[src/rtl/fg_drv_pkg.sv]
// Shared types and the {f,g} -> {x1,x2,x3} encoder
// for the decoder stimulus driver.
package fg_drv_pkg;

  typedef logic [1:0] fg_code_t;

  typedef enum logic {
    IDLE,
    DRIVE
  } state_t;

  localparam fg_code_t FG_ILLEGAL = 2'b11;

  // Don't-care input bits are filled from the free counter
  function automatic logic [2:0] fg_encode(
    input fg_code_t   code,
    input logic [1:0] fc
  );
    logic [2:0] v;
    v = 3'b000;
    case (code)
      2'b00:   v = {fc[0], 2'b00};
      2'b10:   v = {fc[0], 2'b10};
      2'b01:   v = {fc[0], fc[1], 1'b1};
      default: v = 3'b000;
    endcase
    return v;
  endfunction

endpackage

[src/rtl/fg_code_driver_if.sv]
// Request handshake between a code producer
// and the decoder stimulus driver.
interface fg_code_driver_if;

  logic req_valid;
  logic req_ready;
  logic req_f;
  logic req_g;

  modport master (
    output req_valid,
    output req_f,
    output req_g,
    input  req_ready
  );

  modport slave (
    input  req_valid,
    input  req_f,
    input  req_g,
    output req_ready
  );

endinterface

[src/rtl/fg_req_fifo.sv]
// Small synchronous FIFO holding requested {f,g} codes.
// QDEPTH must be a power of two, at least 2.
module fg_req_fifo
  import fg_drv_pkg::*;
#(
  parameter int QDEPTH = 4
) (
  input  logic     clk,
  input  logic     rst,
  input  logic     push,
  input  logic     pop,
  input  fg_code_t wdata,
  output fg_code_t rdata,
  output logic     full,
  output logic     empty
);

  localparam int AW = $clog2(QDEPTH);

  fg_code_t      mem [QDEPTH];
  logic [AW:0]   wr_ptr;
  logic [AW:0]   rd_ptr;
  logic          do_push;
  logic          do_pop;

  assign full  = (wr_ptr[AW] != rd_ptr[AW]) &&
                 (wr_ptr[AW-1:0] == rd_ptr[AW-1:0]);
  assign empty = (wr_ptr == rd_ptr);

  assign do_push = push && !full;
  assign do_pop  = pop && !empty;

  assign rdata = mem[rd_ptr[AW-1:0]];

  always_ff @(posedge clk or posedge rst) begin
    if (rst) begin
      wr_ptr <= '0;
      rd_ptr <= '0;
    end else begin
      if (do_push) wr_ptr <= wr_ptr + 1'b1;
      if (do_pop)  rd_ptr <= rd_ptr + 1'b1;
    end
  end

  always_ff @(posedge clk) begin
    if (do_push) mem[wr_ptr[AW-1:0]] <= wdata;
  end

endmodule

[src/rtl/fg_code_driver.sv]
// Queues requested {f,g} codes, drives the encoded vector to a
// registered decoder for HOLD_CYCLES, then checks its answer.
module fg_code_driver
  import fg_drv_pkg::*;
#(
  parameter int HOLD_CYCLES = 2,
  parameter int QDEPTH      = 4
) (
  input  logic             Clock,
  input  logic             Reset,
  fg_code_driver_if.slave  req,
  output logic             x1,
  output logic             x2,
  output logic             x3,
  input  logic             f_in,
  input  logic             g_in,
  output logic             busy,
  output logic             done,
  output logic             err,
  output logic             illegal,
  output logic [7:0]       err_count
);

  localparam int HW = $clog2(HOLD_CYCLES);
  localparam logic [HW-1:0] HOLD_LAST = HW'(HOLD_CYCLES - 1);

  state_t        state, state_n;
  logic [HW-1:0] hold, hold_n;
  logic [2:0]    vec, vec_n;
  fg_code_t      cur, cur_n;
  logic [1:0]    fc, fc_n;
  logic          done_n, err_n, illegal_n;
  logic [7:0]    cnt_n;

  fg_code_t      head;
  logic          full, empty;
  logic          push, pop, load;

  assign req.req_ready = !full;
  assign push = req.req_valid && !full;

  fg_req_fifo #(
    .QDEPTH (QDEPTH)
  ) u_fifo (
    .clk   (Clock),
    .rst   (Reset),
    .push  (push),
    .pop   (pop),
    .wdata ({req.req_f, req.req_g}),
    .rdata (head),
    .full  (full),
    .empty (empty)
  );

  always_comb begin
    state_n   = state;
    hold_n    = hold;
    vec_n     = vec;
    cur_n     = cur;
    fc_n      = fc;
    cnt_n     = err_count;
    done_n    = 1'b0;
    err_n     = 1'b0;
    illegal_n = 1'b0;
    pop       = 1'b0;
    load      = 1'b0;
    unique case (state)
      IDLE: begin
        if (!empty) begin
          if (head == FG_ILLEGAL) begin
            pop       = 1'b1;
            illegal_n = 1'b1;
          end else begin
            load = 1'b1;
          end
        end
      end
      DRIVE: begin
        if (hold == HOLD_LAST) begin
          done_n = 1'b1;
          if ({f_in, g_in} != cur) begin
            err_n = 1'b1;
            if (err_count != 8'hff) cnt_n = err_count + 8'd1;
          end
          // Illegal heads are left for IDLE to retire
          load = !empty && (head != FG_ILLEGAL);
          if (!load) begin
            state_n = IDLE;
            vec_n   = 3'b000;
          end
        end else begin
          hold_n = hold + 1'b1;
        end
      end
      default: state_n = IDLE;
    endcase
    if (load) begin
      pop     = 1'b1;
      vec_n   = fg_encode(head, fc);
      cur_n   = head;
      fc_n    = fc + 2'd1;
      hold_n  = '0;
      state_n = DRIVE;
    end
  end

  always_ff @(posedge Clock or posedge Reset) begin
    if (Reset) begin
      state     <= IDLE;
      hold      <= '0;
      vec       <= 3'b000;
      cur       <= 2'b00;
      fc        <= 2'b00;
      done      <= 1'b0;
      err       <= 1'b0;
      illegal   <= 1'b0;
      err_count <= 8'd0;
    end else begin
      state     <= state_n;
      hold      <= hold_n;
      vec       <= vec_n;
      cur       <= cur_n;
      fc        <= fc_n;
      done      <= done_n;
      err       <= err_n;
      illegal   <= illegal_n;
      err_count <= cnt_n;
    end
  end

  assign {x1, x2, x3} = vec;
  assign busy = (state == DRIVE);

endmodule

[src/flat_wrapper.sv]
// flat-port wrapper written by rule: the top's interface ports become plain ports
module fg_code_driver_flat import fg_drv_pkg::*;
#(
  parameter int HOLD_CYCLES = 2,
  parameter int QDEPTH      = 4
)
  (Clock, Reset, x1, x2, x3, f_in, g_in, busy, done, err, illegal, err_count, req_req_valid, req_req_f, req_req_g, req_req_ready);
  fg_code_driver_if req_i ();
  input  logic Clock;
  input  logic Reset;
  output logic x1;
  output logic x2;
  output logic x3;
  input  logic f_in;
  input  logic g_in;
  output logic busy;
  output logic done;
  output logic err;
  output logic illegal;
  output logic [7:0] err_count;
  input wire logic [$bits(req_i.req_valid)-1:0] req_req_valid;
  input wire logic [$bits(req_i.req_f)-1:0] req_req_f;
  input wire logic [$bits(req_i.req_g)-1:0] req_req_g;
  output wire logic [$bits(req_i.req_ready)-1:0] req_req_ready;
  assign req_i.req_valid = req_req_valid;
  assign req_i.req_f = req_req_f;
  assign req_i.req_g = req_req_g;
  assign req_req_ready = req_i.req_ready;
  fg_code_driver #(.HOLD_CYCLES(HOLD_CYCLES), .QDEPTH(QDEPTH)) u_core (.Clock(Clock), .Reset(Reset), .req(req_i), .x1(x1), .x2(x2), .x3(x3), .f_in(f_in), .g_in(g_in), .busy(busy), .done(done), .err(err), .illegal(illegal), .err_count(err_count));
endmodule
[config.mk]
export PLATFORM = asap7
export DESIGN_NAME = fg_code_driver_flat
export DESIGN_NICKNAME = d
export VERILOG_FILES = /design/src/rtl/fg_drv_pkg.sv /design/src/rtl/fg_code_driver_if.sv /design/src/rtl/fg_req_fifo.sv /design/src/rtl/fg_code_driver.sv /design/src/flat_wrapper.sv
export SDC_FILE = /design/constraint.sdc
export NUM_CORES = 1
export LEC_CHECK = 0
export ABC_AREA = 0
export CORE_MARGIN = 3
export CORE_UTILIZATION = 63
export CORNER = TC
export CTS_BUF_LIST = BUFx4_ASAP7_75t_R BUFx8_ASAP7_75t_R
export CTS_CLUSTER_DIAMETER = 50
export DETAILED_ROUTE_END_ITERATION = 10
export DONT_BUFFER_PORTS = 1
export PLACE_DENSITY_LB_ADDON = 0.1
export RECOVER_POWER = 25
export SLEW_MARGIN = 25
export SYNTH_ARGS = -nofsm -noshare
export SYNTH_HDL_FRONTEND = slang
export SYNTH_SLANG_ARGS = --single-unit
export TNS_END_PERCENT = 50
[constraint.sdc]
# times in ps, capacitances in fF
create_clock -name Clock -period 540 [get_ports Clock]
set_input_delay 54 -clock Clock [delete_from_list [all_inputs] [get_ports Clock]]
set_output_delay 54 -clock Clock [all_outputs]
set_load 10 [all_outputs]
[asap7_excerpts/config.mk]
# Some lines of asap7/config.mk
# A value set with ?= is a default, which the design's own settings replace.
export DONT_USE_CELLS          = *x1p*_ASAP7* *xp*_ASAP7*
export DONT_USE_CELLS          += SDF* ICG*
export PLACE_DENSITY ?= 0.60
export MIN_ROUTING_LAYER       ?= M2
export MIN_CLK_ROUTING_LAYER   ?= M4
export MAX_ROUTING_LAYER       ?= M7
[asap7_excerpts/tech.lef]
# Some lines of asap7/lef/asap7_tech_1x_201209.lef
LAYER M2
  TYPE ROUTING ;
  DIRECTION HORIZONTAL ;
  WIDTH 0.018 ;
  PITCH 0.045 0.036 ;
END M2
LAYER M3
  TYPE ROUTING ;
  DIRECTION VERTICAL ;
  PITCH 0.036 ;
  WIDTH 0.018 ;
END M3
LAYER M4
  TYPE ROUTING ;
  DIRECTION HORIZONTAL ;
  PITCH 0.048 ;
  WIDTH 0.024 ;
END M4
LAYER M5
  TYPE ROUTING ;
  DIRECTION VERTICAL ;
  PITCH 0.048 ;
  WIDTH 0.024 ;
END M5
LAYER M6
  TYPE ROUTING ;
  DIRECTION HORIZONTAL ;
  PITCH 0.064 ;
  WIDTH 0.032 ;
END M6
LAYER M7
  TYPE ROUTING ;
  DIRECTION VERTICAL ;
  PITCH 0.064 ;
  WIDTH 0.032 ;
  TYPE ROUTING ;
  DIRECTION VERTICAL ;
END M7
# Some lines of asap7/lef/asap7sc7p5t_28_R_1x_220121a.lef
SITE asap7sc7p5t
  CLASS CORE ;
  SIZE 0.054 BY 0.270 ;
END asap7sc7p5t
[asap7_excerpts/setRC.tcl]
# Some lines of asap7/setRC.tcl
# kohm/um and fF/um, for estimates until the routed wires are extracted.
set_layer_rc -layer M2 -resistance 4.62311E-02 -capacitance 1.84542E-01
set_layer_rc -layer M3 -resistance 3.63251E-02 -capacitance 1.53955E-01
set_layer_rc -layer M4 -resistance 2.03083E-02 -capacitance 1.89434E-01
set_layer_rc -layer M5 -resistance 1.93005E-02 -capacitance 1.71593E-01
set_layer_rc -layer M6 -resistance 1.18619E-02 -capacitance 1.76146E-01
set_layer_rc -layer M7 -resistance 1.25311E-02 -capacitance 1.47030E-01
set_wire_rc -signal -resistance 3.23151E-02 -capacitance 1.73323E-01
set_wire_rc -clock -resistance 5.13971E-02 -capacitance 1.44549E-01
[asap7_excerpts/cells.lib]
/* Parts of the Liberty data used for synthesis and timing (excerpt, values as in the source). It
   holds, for a selection of cell families, the type with the most total area after synthesis (run
   1). It also covers part of the worst setup path after synthesis (run 1). Some of that path's arcs
   have their delay table, in full. Where several tables fit an arc's edges, the slowest sets its
   delay; tables that set no delay on this path are left out. The other tables are samples, cut to
   their first index points. All files have the units and conditions of the first. Everything else
   is left out. */
/* asap7/lib/NLDM/asap7sc7p5t_AO_RVT_TT_nldm_211120.lib.gz */
library (asap7sc7p5t_AO_RVT_TT_nldm_211120) {
  delay_model : table_lookup;
  capacitive_load_unit (1,ff);
  leakage_power_unit : "1pW";
  time_unit : "1ps";
  voltage_unit : "1V";
  nom_temperature : 25;
  nom_voltage : 0.7;
  operating_conditions (PVT_0P7V_25C) {
    process : 1;
    temperature : 25;
    voltage : 0.7;
  }
  cell (AO211x2_ASAP7_75t_R) {
    area : 0.23328;
    leakage_power () {
      value : 187.765;
    }
    pin (Y) {
      direction : output;
      function : "(A1 * A2) + (B) + (C)";
    }
    pin (A1) {
      direction : input;
      capacitance : 0.904652;
      rise_capacitance : 0.889725;
      fall_capacitance : 0.904652;
    }
    pin (A2) {
      direction : input;
      capacitance : 0.85239;
      rise_capacitance : 0.844793;
      fall_capacitance : 0.85239;
    }
    pin (B) {
      direction : input;
      capacitance : 0.820134;
      rise_capacitance : 0.806436;
      fall_capacitance : 0.820134;
    }
    pin (C) {
      direction : input;
      capacitance : 0.859869;
      rise_capacitance : 0.859869;
      fall_capacitance : 0.858046;
    }
  }
}
/* asap7/lib/NLDM/asap7sc7p5t_INVBUF_RVT_TT_nldm_220122.lib.gz */
library (asap7sc7p5t_INVBUF_RVT_TT_nldm_211120) {
  cell (INVx1_ASAP7_75t_R) {
    area : 0.04374;
    leakage_power () {
      value : 51.1588;
    }
    pin (Y) {
      direction : output;
      function : "!A";
    }
    pin (A) {
      direction : input;
      capacitance : 0.619928;
      rise_capacitance : 0.619928;
      fall_capacitance : 0.619647;
    }
  }
}
/* asap7/lib/NLDM/asap7sc7p5t_OA_RVT_TT_nldm_211120.lib.gz */
library (asap7sc7p5t_OA_RVT_TT_nldm_211120) {
  lu_table_template (delay_template_7x7_x1) {
    variable_1 : input_net_transition;
    variable_2 : total_output_net_capacitance;
  }
  cell (OAI21x1_ASAP7_75t_R) {
    area : 0.11664;
    pin (Y) {
      direction : output;
      function : "(!A1 * !A2) + (!B)";
      timing () {
        related_pin : "B";
        timing_sense : negative_unate;
        timing_type : combinational;
        when : "(!A1 * A2)";
        cell_rise (delay_template_7x7_x1) {
          index_1 ("5, 10, 20, 40, 80, 160, 320");
          index_2 ("0.72, 1.44, 2.88, 5.76, 11.52, 23.04, 46.08");
          values ( \
            "5.88369, 7.38164, 10.3578, 16.1743, 27.6714, 50.6539, 96.2304", \
            "7.60253, 9.22537, 12.1412, 17.976, 29.5605, 52.441, 97.9558", \
            "10.0604, 12.2765, 15.8883, 21.7398, 33.3176, 56.1454, 101.611", \
            "13.3827, 16.5399, 21.5145, 29.0774, 40.9278, 63.4128, 109.339", \
            "17.9001, 22.2885, 29.1687, 39.7426, 55.1024, 79.0053, 123.973", \
            "23.9921, 30.0369, 39.4875, 54.3169, 75.889, 107.361, 154.853", \
            "32.6278, 40.5544, 53.4187, 73.6242, 103.975, 147.918, 211.22" \
          );
        }
      }
    }
    pin (A1) {
      direction : input;
      capacitance : 1.1124;
      rise_capacitance : 1.1124;
      fall_capacitance : 1.09705;
    }
    pin (A2) {
      direction : input;
      capacitance : 0.952497;
      rise_capacitance : 0.952497;
      fall_capacitance : 0.952422;
    }
    pin (B) {
      direction : input;
      capacitance : 1.25069;
      rise_capacitance : 1.24855;
      fall_capacitance : 1.25069;
    }
  }
}
/* asap7/lib/NLDM/asap7sc7p5t_SEQ_RVT_TT_nldm_220123.lib */
library (asap7sc7p5t_SEQ_RVT_TT_nldm_220123) {
  power_lut_template (passive_power_template_7x1) {
    variable_1 : input_transition_time;
  }
  cell (DFFASRHQNx1_ASAP7_75t_R) {
    area : 0.37908;
    leakage_power () {
      value : 288.555;
    }
    pin (QN) {
      direction : output;
      function : "IQN";
    }
    pin (CLK) {
      direction : input;
      capacitance : 0.462899;
      rise_capacitance : 0.462899;
      fall_capacitance : 0.461096;
      internal_power () {
        when : "(!D * !RESETN * !SETN * !QN)";
        rise_power (passive_power_template_7x1) {
          index_1 ("5, 10");
          values ( \
            "0.267014, 0.264108" \
          );
        }
      }
    }
    pin (D) {
      direction : input;
      capacitance : 0.561679;
      rise_capacitance : 0.561679;
      fall_capacitance : 0.558755;
    }
    pin (RESETN) {
      direction : input;
      capacitance : 0.73979;
      rise_capacitance : 0.73979;
      fall_capacitance : 0.737324;
    }
    pin (SETN) {
      direction : input;
      capacitance : 1.07945;
      rise_capacitance : 1.07724;
      fall_capacitance : 1.07945;
    }
    ff (IQN,IQNN) {
      clear : "!SETN";
      clocked_on : "CLK";
      next_state : "!D";
      preset : "!RESETN";
    }
  }
}
/* asap7/lib/NLDM/asap7sc7p5t_SIMPLE_RVT_TT_nldm_211120.lib.gz */
library (asap7sc7p5t_SIMPLE_RVT_TT_nldm_211120) {
  lu_table_template (delay_template_7x7_x1) {
    variable_1 : input_net_transition;
    variable_2 : total_output_net_capacitance;
  }
  cell (AND2x2_ASAP7_75t_R) {
    area : 0.08748;
    pin (Y) {
      direction : output;
      function : "(A * B)";
      timing () {
        related_pin : "A";
        timing_sense : positive_unate;
        timing_type : combinational;
        cell_fall (delay_template_7x7_x1) {
          index_1 ("5, 10, 20, 40, 80, 160, 320");
          index_2 ("1.44, 2.88, 5.76, 11.52, 23.04, 46.08, 92.16");
          values ( \
            "19.9919, 23.1239, 28.4419, 38.1415, 57.0317, 94.551, 169.473", \
            "21.725, 24.9537, 30.1952, 40.002, 58.8645, 96.4032, 171.287", \
            "25.4196, 28.5315, 33.8085, 43.554, 62.4467, 99.9708, 174.893", \
            "32.0602, 35.2617, 40.5906, 50.3558, 69.2527, 106.786, 181.715", \
            "42.0096, 45.4473, 51.0381, 60.9304, 79.8153, 117.313, 192.227", \
            "56.0245, 59.8294, 65.762, 75.786, 94.7709, 132.358, 207.182", \
            "75.3548, 79.7091, 86.2756, 96.7841, 115.751, 153.2, 228.1" \
          );
        }
      }
    }
    pin (A) {
      direction : input;
      capacitance : 0.483326;
      rise_capacitance : 0.483326;
      fall_capacitance : 0.470103;
    }
    pin (B) {
      direction : input;
      capacitance : 0.526322;
      rise_capacitance : 0.526025;
      fall_capacitance : 0.526322;
    }
  }
  cell (OR3x1_ASAP7_75t_R) {
    area : 0.08748;
    pin (Y) {
      direction : output;
      function : "(A) + (B) + (C)";
      timing () {
        related_pin : "C";
        timing_sense : positive_unate;
        timing_type : combinational;
        cell_fall (delay_template_7x7_x1) {
          index_1 ("5, 10, 20, 40, 80, 160, 320");
          index_2 ("0.72, 1.44, 2.88, 5.76, 11.52, 23.04, 46.08");
          values ( \
            "27.9606, 31.5357, 37.4773, 47.77, 66.8839, 104.335, 178.991", \
            "29.074, 32.6708, 38.621, 48.8835, 68.0187, 105.477, 180.134", \
            "31.1625, 34.7543, 40.6799, 50.9759, 70.111, 107.56, 182.219", \
            "34.8504, 38.4776, 44.4442, 54.7112, 73.8859, 111.315, 185.969", \
            "40.131, 43.9123, 50.0861, 60.5315, 79.814, 117.305, 191.944", \
            "47.9471, 51.9898, 58.5046, 69.3361, 88.8213, 126.511, 201.259", \
            "60.1479, 64.6324, 71.6151, 82.9485, 102.859, 140.383, 215.225" \
          );
        }
      }
    }
    pin (A) {
      direction : input;
      capacitance : 0.591509;
      rise_capacitance : 0.591509;
      fall_capacitance : 0.589412;
    }
    pin (B) {
      direction : input;
      capacitance : 0.553062;
      rise_capacitance : 0.541743;
      fall_capacitance : 0.553062;
    }
    pin (C) {
      direction : input;
      capacitance : 0.553348;
      rise_capacitance : 0.540973;
      fall_capacitance : 0.553348;
    }
  }
  cell (XNOR2x2_ASAP7_75t_R) {
    area : 0.16038;
    leakage_power () {
      value : 236.537;
    }
    pin (Y) {
      direction : output;
      function : "(A * B) + (!A * !B)";
    }
    pin (A) {
      direction : input;
      capacitance : 0.972655;
      rise_capacitance : 0.968393;
      fall_capacitance : 0.972655;
    }
    pin (B) {
      direction : input;
      capacitance : 0.940348;
      rise_capacitance : 0.940348;
      fall_capacitance : 0.83577;
    }
  }
}
# After elaboration in Yosys (flattened, before gate mapping)
# Memory sizes are Yosys's and may differ from the RTL's.
# Cells that the tools add are included.
[word_totals] regBits=26 mem_bits_rw=8 in_bits=7 output_inout_bits=16 memories=1
[classes] addsub=5 n_eq_ne=10 muxes=27 n_bitwise=1 n_reduce_logical=12
[memory_table] memory="u_core.u_fifo.mem" words=4 width=2 rd=1 rd_ports_with_merged_regs=0 write_ports=1 line="fg_req_fifo.sv:20" rtl="fg_code_t mem [QDEPTH];"
[ops] operator="$mux 1" count=21
[ops] operator="$mux 3" count=4
[ops] operator="$pmux 3 s3" count=1
[ops] operator="$add 8x1->8 const B" count=1
[ops] operator="$ne 8x8->1 const B" count=1
[ops] operator="$add 3x1->3 const B" count=2
[ops] operator="$logic_and 1x1->1" count=5
[ops] operator="$eq 2x2->1 const B" count=2
[ops] operator="$reduce_and 4->1" count=1
[ops] operator="$reduce_bool 2->1" count=2
[ops] operator="$eq 3x3->1" count=1
[ops] operator="$reduce_and 3->1" count=1
[ops] operator="$add 2x1->2 const B" count=1
[ops] operator="$eq 2x1->1 const B" count=1
[ops] operator="$eq 2x2->1" count=1
[ops] operator="$logic_not 1->1" count=2
[ops] operator="$logic_not 2->1" count=1
[ops] operator="$ne 2x1->1 const B" count=1
[ops] operator="$ne 2x2->1" count=1
[ops] operator="$ne 2x2->1 const B" count=1
[ops] operator="$pmux 1 s2" count=1
[ops] operator="$add 1x1->1 const B" count=1
[ops] operator="$ne 1x1->1" count=1
[ops] operator="$not 1->1" count=1

# Depth between registers and ports, before layout
# Gate-level depths: netlist (run 1).
[logic_depth] ltp_word=7 ltp_mapped=7 ltp_nobuf=6

# Hierarchy
# From an unflattened synthesis (run 1), not the netlist that was laid out.
[unflattened] cells_unflattened=182 hier_area_um2=25.588
[modules_own_cells] module="fg_code_driver" n_inst=1 cells_per_inst=97 area_per_inst_um2=14.361 seq_area_each_um2=7.582
[modules_own_cells] module="fg_req_fifo" n_inst=1 cells_per_inst=85 area_per_inst_um2=11.227 seq_area_each_um2=4.607

# Worst setup path after synthesis (run 1)
# Ideal clock, no wire load.
[synth_path] kind="flip-flop to flip-flop" from="register u_core.u_fifo.rd_ptr[1]" to="register u_core.vec[1]" setup_ps=28.4 t_arrival_ps=253.3 t_required_ps=511.6 path_slack_ps=258.4 path_stages_with_launch=7 path_buffers=0 synth_period_minus_slack_ps=281.6 cell_sequence="DFFASRHQNx1 -> AND2x2 -> AO211x2 -> AO22x2 -> OA211x2 -> OR3x1 -> OAI21x1"
[synth_between] elab_chain_cells=7 elab_cells_between_ends=19 classes_between="eq/ne: 6; mux: 6; reduce/logical: 6; memory: 1"
[synth_lines] element="from (decl)" line="fg_req_fifo.sv:22" rtl="logic [AW:0] rd_ptr;"
[synth_lines] element="from (signal assigned)" line="fg_req_fifo.sv:41" rtl="if (do_pop) rd_ptr <= rd_ptr + 1'b1;"
[synth_lines] element="$mem_v2 4x2 or $eq 3x3->1 (tied branches)"
[synth_lines] element="$eq 2x2->1, or another cell as far along" line="fg_code_driver.sv:70" rtl="if (head == FG_ILLEGAL) begin"
[synth_lines] element="$mux 1 or $logic_and 1x1->1 (tied branches)" line="fg_code_driver.sv:70, fg_code_driver.sv:86"
[synth_lines] element="$mux 1, on equally long branches" line="fg_code_driver.sv:69, fg_code_driver.sv:79"
[synth_lines] element="$pmux 1 s2" line="fg_code_driver.sv:67" rtl="unique case (state)"
[synth_lines] element="$ne 2x1->1 (no source line) or $reduce_bool 2->1 (tied branches)"
[synth_lines] element="$reduce_and 3->1 (no source line)"
[synth_lines] element="to (signal assigned)" line="fg_code_driver.sv:121" rtl="vec <= vec_n;"
[synth_lines] element="to (decl)" line="fg_code_driver.sv:29" rtl="logic [2:0] vec, vec_n;"
# Parallel ways exist; a longest one is shown, timed or not.
# A chain may end at the register's enable or synchronous reset.

# Worst setup path after layout (run 1)
[layout_path] from="register u_core.u_fifo.rd_ptr[1]" to="register u_core.u_fifo.wr_ptr[2]"
[layout_between] elab_chain_cells=5
[layout_lines] element="$eq 2x2->1 *" line="fg_req_fifo.sv:27" rtl="(wr_ptr[AW-1:0] == rd_ptr[AW-1:0]);"
[layout_lines] element="$logic_and 1x1->1 *" line="fg_req_fifo.sv:26" rtl="assign full = (wr_ptr[AW] != rd_ptr[AW]) &&"
[layout_lines] element="$logic_not 1->1 *"
[layout_lines] element="named net req_req_ready" line="flat_wrapper.sv:24" rtl="output wire logic [$bits(req_i.req_ready)-1:0] req_req_ready;"
[layout_lines] element="$logic_and 1x1->1" line="fg_code_driver.sv:40" rtl="assign push = req.req_valid && !full;"
[layout_lines] element="$logic_and 1x1->1 *" line="fg_req_fifo.sv:30" rtl="assign do_push = push && !full;"
[layout_lines] element="to (signal assigned)" line="fg_req_fifo.sv:40" rtl="if (do_push) wr_ptr <= wr_ptr + 1'b1;"
[layout_lines] element="to (decl)" line="fg_req_fifo.sv:21" rtl="logic [AW:0] wr_ptr;"
# The timed path passes the listed nets; every way through them passes the cells marked *.

# Use of the excerpt's cells after synthesis (run 1)
[synth_cells_by_type] cell_type="DFFASRHQNx1" count=26 area_um2=9.856
[synth_cells_by_type] cell_type="XNOR2x2" count=8 area_um2=1.283
[synth_cells_by_type] cell_type="INVx1" count=24 area_um2=1.050
[synth_cells_by_type] cell_type="AO211x2" count=4 area_um2=0.933
[synth_cells_by_type] cell_type="AND2x2" count=9 area_um2=0.787
[synth_cells_by_type] cell_type="OR3x1" count=7 area_um2=0.612
[synth_cells_by_type] cell_type="OAI21x1" count=4 area_um2=0.467
[synth_cells_by_type] cell_type="types not in the excerpt (23)" count=74 area_um2=9.521
[synth_cells_by_type] cell_type="all cells" count=156 area_um2=24.509

# Worst setup path after synthesis (run 1), arc by arc
# Ideal clock, no wire load.
[synth_launch] kind="flip-flop to flip-flop" launch_clk_at_ps=0.0
[synth_path_arcs] cell_type="DFFASRHQNx1" arc="CLK -> QN" edge_in_out="rise -> fall" in_slew_ps=0.0 output_load_fF=5.01 cell_delay_ps=75.4 t_out_ps=75.4
[synth_path_arcs] cell_type="AND2x2" arc="A -> Y" edge_in_out="fall -> fall" in_slew_ps=51.7 output_load_fF=0.82 cell_delay_ps=33.6 t_out_ps=109.0
[synth_path_arcs] cell_type="AO211x2" arc="B -> Y" edge_in_out="fall -> fall" in_slew_ps=9.5 output_load_fF=1.52 cell_delay_ps=25.0 t_out_ps=134.0
[synth_path_arcs] cell_type="AO22x2" arc="B1 -> Y" edge_in_out="fall -> fall" in_slew_ps=11.7 output_load_fF=2.49 cell_delay_ps=30.7 t_out_ps=164.6
[synth_path_arcs] cell_type="OA211x2" arc="C -> Y" edge_in_out="fall -> fall" in_slew_ps=15.2 output_load_fF=3.44 cell_delay_ps=45.8 t_out_ps=210.4
[synth_path_arcs] cell_type="OR3x1" arc="C -> Y" edge_in_out="fall -> fall" in_slew_ps=22.4 output_load_fF=1.25 cell_delay_ps=34.2 t_out_ps=244.6
[synth_path_arcs] cell_type="OAI21x1" arc="B -> Y" edge_in_out="fall -> rise" in_slew_ps=15.8 output_load_fF=0.56 cell_delay_ps=8.6 t_out_ps=253.3
[synth_path_end] t_arrival_ps=253.3 t_required_ps=511.6 path_slack_ps=258.4

==> metrics.txt, run 1 <==
part of the power in the clock network=9.6%; vias in the first global route=1288; via count=1362; register area share after synthesis=roughly half; Design Area, Final=~28 µm²; Fin. Hold Viols=0; share of layout cells above drive strength 1=between 20 and 30%; buffer depth of the longest clock path=2; RSZ-0062 raised after global routing=false; fillers=173; top area cells in the synthesized netlist=DFFASRHQNx1 40%, DFFHQNx1 9.5%, XNOR2x2 5.2%, INVx1 4.3%, AO211x2 3.8%; status=complete, no violations; post-placement cell area=26.7 µm²; Synth top area share=40.2%; CP Max Fanout=7; drc violations=0; register area=12.2 µm²; die width=12.2 µm; row count=22; via-per-instance ratio=5.87; cts hold-fix bufs=0; CTS buffer count=5; Post-CTS Setup Repair Bufs=0; Synth top cells by count=26 x DFFASRHQNx1, 24 x INVx1, 10 x NOR2x1; CP max stage delay=83 ps; area leader, netlist=DFFASRHQNx1; P_leak=16.7 nW; crit path kind=flop to flop; first-pass GRT wire length=around 610 µm; setup violators final=0; average wire per standard cell=1.63 µm; clk sinks=34; Finished Layout Cells=232; FFs w/ async S/R, synth=between 70% and 80%; Pint=283 µW; syn_area_per_cell=between 0.15 and 0.2 µm²; setup TNS=0 ps; power share of the sequential group=33.8%; Buffers on Ports=0; Net Sw Frac=approximately 45%; Netlist cell types=30; number of max-cap violations=0; root buf cell=BUFx4; Critical path buffers and inverters=0; Detail Placement HPWL=304 µm; area taken by multi-input logic gates=11.0 µm²; Antenna Cells=0; PwrDens=about 19000 nW/µm²; antenna-violating nets left=0; fin crit period=~320 ps; WL M4=40 µm; CP cell instances=XOR2x2 -> OR3x1 -> AND3x4 -> NAND2x2 -> XOR2x2; critical path arrival=357 ps; Initial DRC Count=38; I/O pin total=23; Top delay family on crit path=simple AND/OR/NAND/NOR gates; core area=approximately 37 µm²; worst hold-check path type=input pin to flop; Initial Util=66.4%; Clock transition at path regs=19 ps; Cells after Synth=156; DR WL M3=177 µm; Final nets=between 150 and 200; CP endpoint kind=flop; worst slew pin tran=221 ps; DP Cell Count=approximately 220; Synth Flop Type=DFFASRHQNx1; chip height=~12 µm; Area growth, synth to finish=12.4%; Net Sw Power=230 µW; most frequent CP cell=XOR2x2; Fmax achieved=3130 MHz; Max-slew headroom=roughly 31%; final slew viol count=0; Tot GR Track Use=3.17%; most common cell in the netlist=DFFASRHQNx1; Max VDD drop=0.00591 V; slowest CP cell=DFFASRHQNx1; largest net degree at the start of global routing=27; combinational power share=56.6%; Layout Skew=3.02 ps; Die Area=150 µm²; final period utilization=59.3%; Synth warnings=1; hold_ws=3.67 ps; Clock Latency Late Sink=approximately 54 ps; gp weighted congestion=0.505; M2 wire length=147 µm; Synth Cell Area=24.5 µm²; WP data required=577 ps; Routed Wire Length=378 µm; CTS H-tree lvls=2; CP startpoint kind=flop; Yosys reg bits=34; Congestion Overflow GR=0; CTS resizes=0; CTS tree=done; TritonRoute pass-1 iters=2
## final cells by class
| type | instances | area share, % |
|---|---|---|
| flip-flops and latches | 34 | 44.2 |
| multi-input cells | 94 | 39.8 |
| well taps | 44 | 4.66 |
| inverters | 26 | 4.23 |
| tie cells | 26 | 4.13 |
| clock buffers | 8 | 2.96 |
## registers in the layout (all words and copies together), names as in the netlist, 2 cells and up
signal                count
u_core.err_count          8
u_core.u_fifo.mem         8
u_core.u_fifo.rd_ptr      3
u_core.u_fifo.wr_ptr      3
u_core.vec                3
u_core.cur                2
u_core.fc                 2
## path summary, 6_finish.rpt
path | start | cells after the start | endpoint | slack [ps]
min in group asynchronous | Reset | 1 | u_core.err_count[7] | 33
worst min-delay path | req_req_valid | 2 | u_core.u_fifo.wr_ptr[0] | 4
max in group asynchronous | Reset | 1 | u_core.done | 466
worst min register to register | u_core.fc[1] | 1 | u_core.fc[1] | 59
worst max-delay path | u_core.u_fifo.rd_ptr[1] | 5 | u_core.u_fifo.wr_ptr[2] | 220
worst max register to register | u_core.u_fifo.rd_ptr[1] | 5 | u_core.u_fifo.wr_ptr[2] | 220
## cells by family (layout without fill, tap and decap cells)
| logic type | after synthesis | after routing | share of synthesized area [%] |
|---|---|---|---|
| flops | 34 | 34 | 49.7 |
| simple gates | 48 | 48 | 19.2 |
| other cells | 1 | 26 | 0.178 |
| xor+xnor | 15 | 15 | 10.1 |
| buf+inv | 27 | 34 | 5.35 |
| compound gates | 31 | 31 | 15.5 |
## per-stage QoR
step	util [%]	total power, mW	setup WS [ps]
floorplan	-	0.450	258
global placement	72.5	0.463	223
detailed placement	72.5	0.468	219
CTS	74.7	0.516	220
global route	74.7	0.532	213
finish	74.7	0.513	220
## power groups by stage
stage               registers, mW  clock network, mW  logic [mW]
floorplan                   0.171                  0       0.279
CTS                         0.174             0.0496       0.292
detailed placement          0.176                  0       0.292
global placement            0.175                  0       0.288
finish                      0.173             0.0490       0.290
global route                0.176             0.0519       0.303
## cells in the final DEF, fill, tap and decap left out, drive strengths merged, types with 6 or more instances in the layout
cell type  count
DFFASRHQN     26
TIEHI         26
INV           26
XNOR2         12
NOR2          11
AND2          11
NAND2          9
BUF            8
DFFHQN         8
AO21           8
OR3            7
AOI21          6
OA21           6
## layer usage
layer  part of all wire, %  track usage [%]  vias to the layer above
M4                      11             2.15                       16
M2                      39             6.35                      755
M3                      47             6.04                       63
M5                     3.2            0.946                        0
M1                       -                -                      528
M6                       0                0                        0
M7                       0                0                        -
Power figures use the tool's default switching activity.
==> run 2, diff against run 1 <==
CORE_UTILIZATION = 58   (was 63)
clock period = 270 ps   (was 540 ps; I/O delays follow)
==> run 2 against run 1 <==
Compared with the run above: largest power group unchanged; the flow now finishes with violations (negative setup slack); core utilization increased by 2.8 points; clock skew increased by 0.94 ps; worst hold slack improved by 2.9 ps; maximum frequency increased by 15%; sequential share of layout area decreased by 4.8 points; count of clock-buffer cells in the layout unchanged.
==> metrics.txt, run 2 (synthesis gave the netlist of run 1 again) <==
fillers=about 190; WL M4=a little over 50 µm; average wire per standard cell=1.58 µm; Final WS setup=-8.20 ps; row count=23; buffer depth of the longest clock path=2; Max-slew headroom=68.8%; Fmax achieved=approximately 3600 MHz; DP Cell Count=about 250; slowest CP cell=DFFASRHQNx1; Worst R2R Path Depth=6; Area growth, synth to finish=26.1%; worst slew pin tran=99.9 ps; Worst R2R Setup Slack=-8 ps; core area=about 40 µm²; M2 wire length=145 µm; pre-CTS setup slack=-13.5 ps; Initial Util=61.4%; RR Endpoint=u_core.vec[1]; via-per-instance ratio=5.63; worst hold-check path type=input pin to async pin; Layout Skew=3.96 ps; CP startpoint kind=flop; total power=1.14 mW; P_leak=around 21 nW; Finished Layout Cells=between 200 and 300; critical path arrival=roughly 310 ps; first-pass GRT wire length=approximately 690 µm; CTS H-tree lvls=2; Buffers on Ports=0; share of layout cells above drive strength 1=between 30% and 40%; largest net degree at the start of global routing=27; CP max stage delay=~84 ps; status=finished with violations; clk sinks=34; Tot GR Track Use=about 3.5%; Fin. Hold Viols=0; Congestion Overflow GR=0; Die Area=156 µm²; CP Max Fanout=7; I/O pin total=23; Antenna Cells=0; root buf cell=BUFx4; CP cell instances=AND2x2 -> AO211x2 -> AO22x2 -> OA211x2 -> OR3x1 -> OAI21x1; final period utilization=103%; area taken by multi-input logic gates=11.0 µm²; setup TNS=-34.1 ps; WP data required=306 ps; reg2reg start=u_core.u_fifo.rd_ptr[1]; register area=12.2 µm²; Max VDD drop=around 0.013 V; vias in the first global route=1450; antenna-violating nets left=0; gp weighted congestion=between 0.5 and 0.6; CTS buffer count=5; Clock transition at path regs=around 22 ps; Routed Wire Length=between 400 and 500 µm; fin crit period=278 ps; hold_ws=6.57 ps; via count=around 1.5k; violated checks=negative setup slack; DR WL M3=218 µm; drc violations=0; PwrDens=37000 nW/µm²; final slew viol count=0; chip height=between 10 and 15 µm; most frequent cells in the layout=26 x DFFASRHQNx1, 26 x TIEHIx1, 25 x BUFx3; Initial DRC Count=23; RSZ-0062 raised after global routing=true; Final nets=~230; die width=12.5 µm; CP endpoint kind=flop; Clock Latency Late Sink=55 ps; crit path kind=flop to flop; number of max-cap violations=0; TritonRoute pass-1 iters=4; CTS tree=done; setup violators final=9; Detail Placement HPWL=335 µm
-- run 2: changes by cell type in the layout (fill, tap and decap cells not counted), sizes merged --
cell / previous run / this run
BUF: 8 / 45
-- run 2: stage by stage --
step | utilization [%] | area [µm²]
after CTS | 75.9 | 30.3
after global routing | 77.5 | 30.9
final | 77.5 | 30.9
after floorplan | - | 25.6
after global placement | 72.2 | 28.8
after detailed placement | 72.2 | 28.8
-- run 2: worst max-delay path: cells and delay by family (launching register included) --
family / cells / cell delay, ps
and+or+nand+nor: 2 / 67
AOI/OAI and AO/OA: 4 / 108
DFF: 1 / 84
-- run 2: what timing repair did --
action | in CTS | in global routing
pin swaps | 8 | 5
endpoints found under the setup margin | 10 | 13
endpoints found under the hold margin | 9 | 13
setup buffers | 1 | 2
gates resized for setup | 2 | 1
hold buffers | 6 | 3
-- run 2: how the worst max path moves through the flow --
stage                                        from             to  slack, ps
after floorplan           u_core.u_fifo.rd_ptr[1]  u_core.vec[1]         -8
after global routing      u_core.u_fifo.rd_ptr[1]  u_core.vec[1]        -17
after detailed placement  u_core.u_fifo.rd_ptr[1]  u_core.vec[1]        -14
after CTS                 u_core.u_fifo.rd_ptr[1]  u_core.vec[1]         -5
final                     u_core.u_fifo.rd_ptr[1]  u_core.vec[1]         -8
after global placement    u_core.u_fifo.rd_ptr[1]  u_core.vec[1]         -9
-- run 2: final cells by class --
cell class	count	share of cell area, %
Sequential cell	34	39.4
Inverter	26	3.77
Clock buffer	8	2.88
Multi-Input combinational cell	94	35.5
Tie cell	26	3.68
Tap cell	46	4.34
Timing Repair Buffer	37	10.4
-- run 2: layer usage --
metal / global-route usage, % / vias up / part of all wire [%]
M7: 0 / - / 0
M2: 6.55 / 836 / 34
M1: - / 602 / -
M6: 0 / 0 / 0
M3: 7.37 / 75 / 51
M4: 2.21 / 14 / 12
M5: 0.874 / 0 / 2.8
-- run 2: report_power, final --
| part | internal, mW | switching, mW | leakage, nW |
|---|---|---|---|
| Sequential | 0.273 | 0.0610 | 6.46 |
| Combinational | 0.324 | 0.380 | 13.5 |
| Clock | 0.0587 | 0.0474 | 1.07 |
==> run 3, diff against run 2 <==
CELL_PAD_IN_SITES_DETAIL_PLACEMENT = 0   (was not set)
CELL_PAD_IN_SITES_GLOBAL_PLACEMENT = 1   (was not set)
CORE_UTILIZATION = 47   (was 58)
SLEW_MARGIN = 20   (was 25)
==> run 3 against run 2 <==
Compared with the run above: the flow still finishes with violations (negative setup slack); global-route usage shrank 0.55 points; worst setup slack got worse by 2.8 ps; sequential power hardly changed; worst hold slack lost 1.2 ps; flip-flop and latch count unchanged; critical path depth did not move; non-clock buffer count shrank 7; power fell by 1.2%; critical path type unchanged; clock power fell by 5%; largest power group unchanged; highest routed layer unchanged.
==> metrics.txt, run 3 (synthesis gave the netlist of run 1 again) <==
CP Max Fanout=7; TritonRoute pass-1 iters=2; PwrDens=about 37000 nW/µm²; CTS buffer count=5; Initial DRC Count=32; chip height=13.2 µm; die width=13.2 µm; P_leak=roughly 20 nW; drc violations=0; Antenna Cells=0; RSZ-0062 raised after global routing=true; crit path launch=u_core.u_fifo.rd_ptr[1]; row count=25; Tot GR Track Use=2.95%; Clock Latency Late Sink=approximately 54 ps; worst hold-check path type=input pin to async pin; hold_ws=5.40 ps; CTS tree=done; Design Area, Final=just over 30 µm²; DR WL M3=210 µm; WP data required=between 300 and 400 ps; Routed Wire Length=409 µm; vias in the first global route=1508; Fin. Hold Viols=0; area taken by multi-input logic gates=between 10 and 15 µm²; first-pass GRT wire length=677 µm; most frequent cells in the layout=26 x DFFASRHQNx1, 26 x TIEHIx1, 24 x INVx1; setup violators final=9; Finished Layout Cells=268; DP Cell Count=250; core area=slightly below 50 µm²; Final WS setup=-11.0 ps; register area=12.2 µm²; gp weighted congestion=0.537; CTS H-tree lvls=2; Clock transition at path regs=20 ps; Buffers on Ports=0; Max-slew headroom=32.6%; Max VDD drop=0.00701 V; fin crit period=281 ps; Layout Skew=roughly 3.4 ps; I/O pin total=23; share of layout cells above drive strength 1=37.6%; average wire per standard cell=1.53 µm; M2 wire length=roughly 160 µm; root buf cell=BUFx4; status=finished with violations; fillers=272; antenna-violating nets left=0; clk sinks=34; crit path kind=flop to flop; Final nets=224; setup TNS=-47.7 ps; pre-CTS setup slack=-14.2 ps; via-per-instance ratio=5.53; Worst R2R Setup Slack=-11 ps; CP endpoint kind=flop; violated checks=negative setup slack; final period utilization=104%; buffer depth of the longest clock path=2; worst slew pin tran=216 ps; Congestion Overflow GR=0; Detail Placement HPWL=337 µm; post-placement cell area=28.7 µm²; reg2reg start=u_core.u_fifo.rd_ptr[1]; number of max-cap violations=0; Area growth, synth to finish=24.2%; critical path arrival=315 ps; Fmax achieved=3560 MHz; via count=1481; Initial Util=50.6%; final slew viol count=0; WL M4=33 µm; Die Area=175 µm²; CP startpoint kind=flop; largest net degree at the start of global routing=27
[run 3: worst paths after layout]
path                                  endpoint  cells past startpoint
max in group asynchronous          u_core.busy                      1
hold reg to reg                   u_core.fc[1]                      1
hold / removal             u_core.err_count[6]                      1
setup / recovery                 u_core.vec[1]                      6
min in group Clock                  u_core.err                      3
setup reg to reg                 u_core.vec[1]                      6
[run 3: metrics by stage]
stage	util (%)	power (mW)
2_1_floorplan	-	0.899
3_3_place_gp	59.2	1.00
3_5_place_dp	59.2	1.01
4_1_cts	62.4	1.13
5_1_grt	62.8	1.17
6_report	62.8	1.13
[run 3: cell type report]
type                       instances  share of cell area, %
clock buffer                       7                   2.59
multi-input combinational         94                   36.1
tap                               50                   4.79
tie                               26                   3.74
clock inverter                     1                  0.239
sequential                        34                   40.0
inverter                          26                   3.83
timing repair buffer              30                   8.72
[run 3: critical path, cell delays in order, from the launching register on]
cell	delay [ps]
DFFASRHQNx1	84
AND2x2	34
AO211x2	24
AO22x2	30
OA211x2	45
OR3x1	34
OAI21x1	9
[run 3: per-layer routing]
layer	global-route usage [%]	up-vias	part of all wire, %
M3	6.25	62	51
M6	0	0	0
M7	0	-	0
M4	1.43	14	8.1
M2	5.77	816	38
M1	-	589	-
M5	0.819	0	1.7
[run 3: repair_timing]
item                                   in CTS  in global routing
resized for setup                           2                  1
setup endpoints to repair                   9                 12
setup buffers                               2                  2
endpoints found under the hold margin       9                  0
hold buffers                                6                  0
pin swaps                                   9                  3
[run 3: report_power, final]
part	total, mW	internal, mW	switching, mW	leakage (nW)
logic	0.696	0.320	0.376	12.9
registers	0.333	0.273	0.0603	6.46
clock network	0.101	0.0537	0.0474	1.03
total	1.13	0.647	0.484	20.4
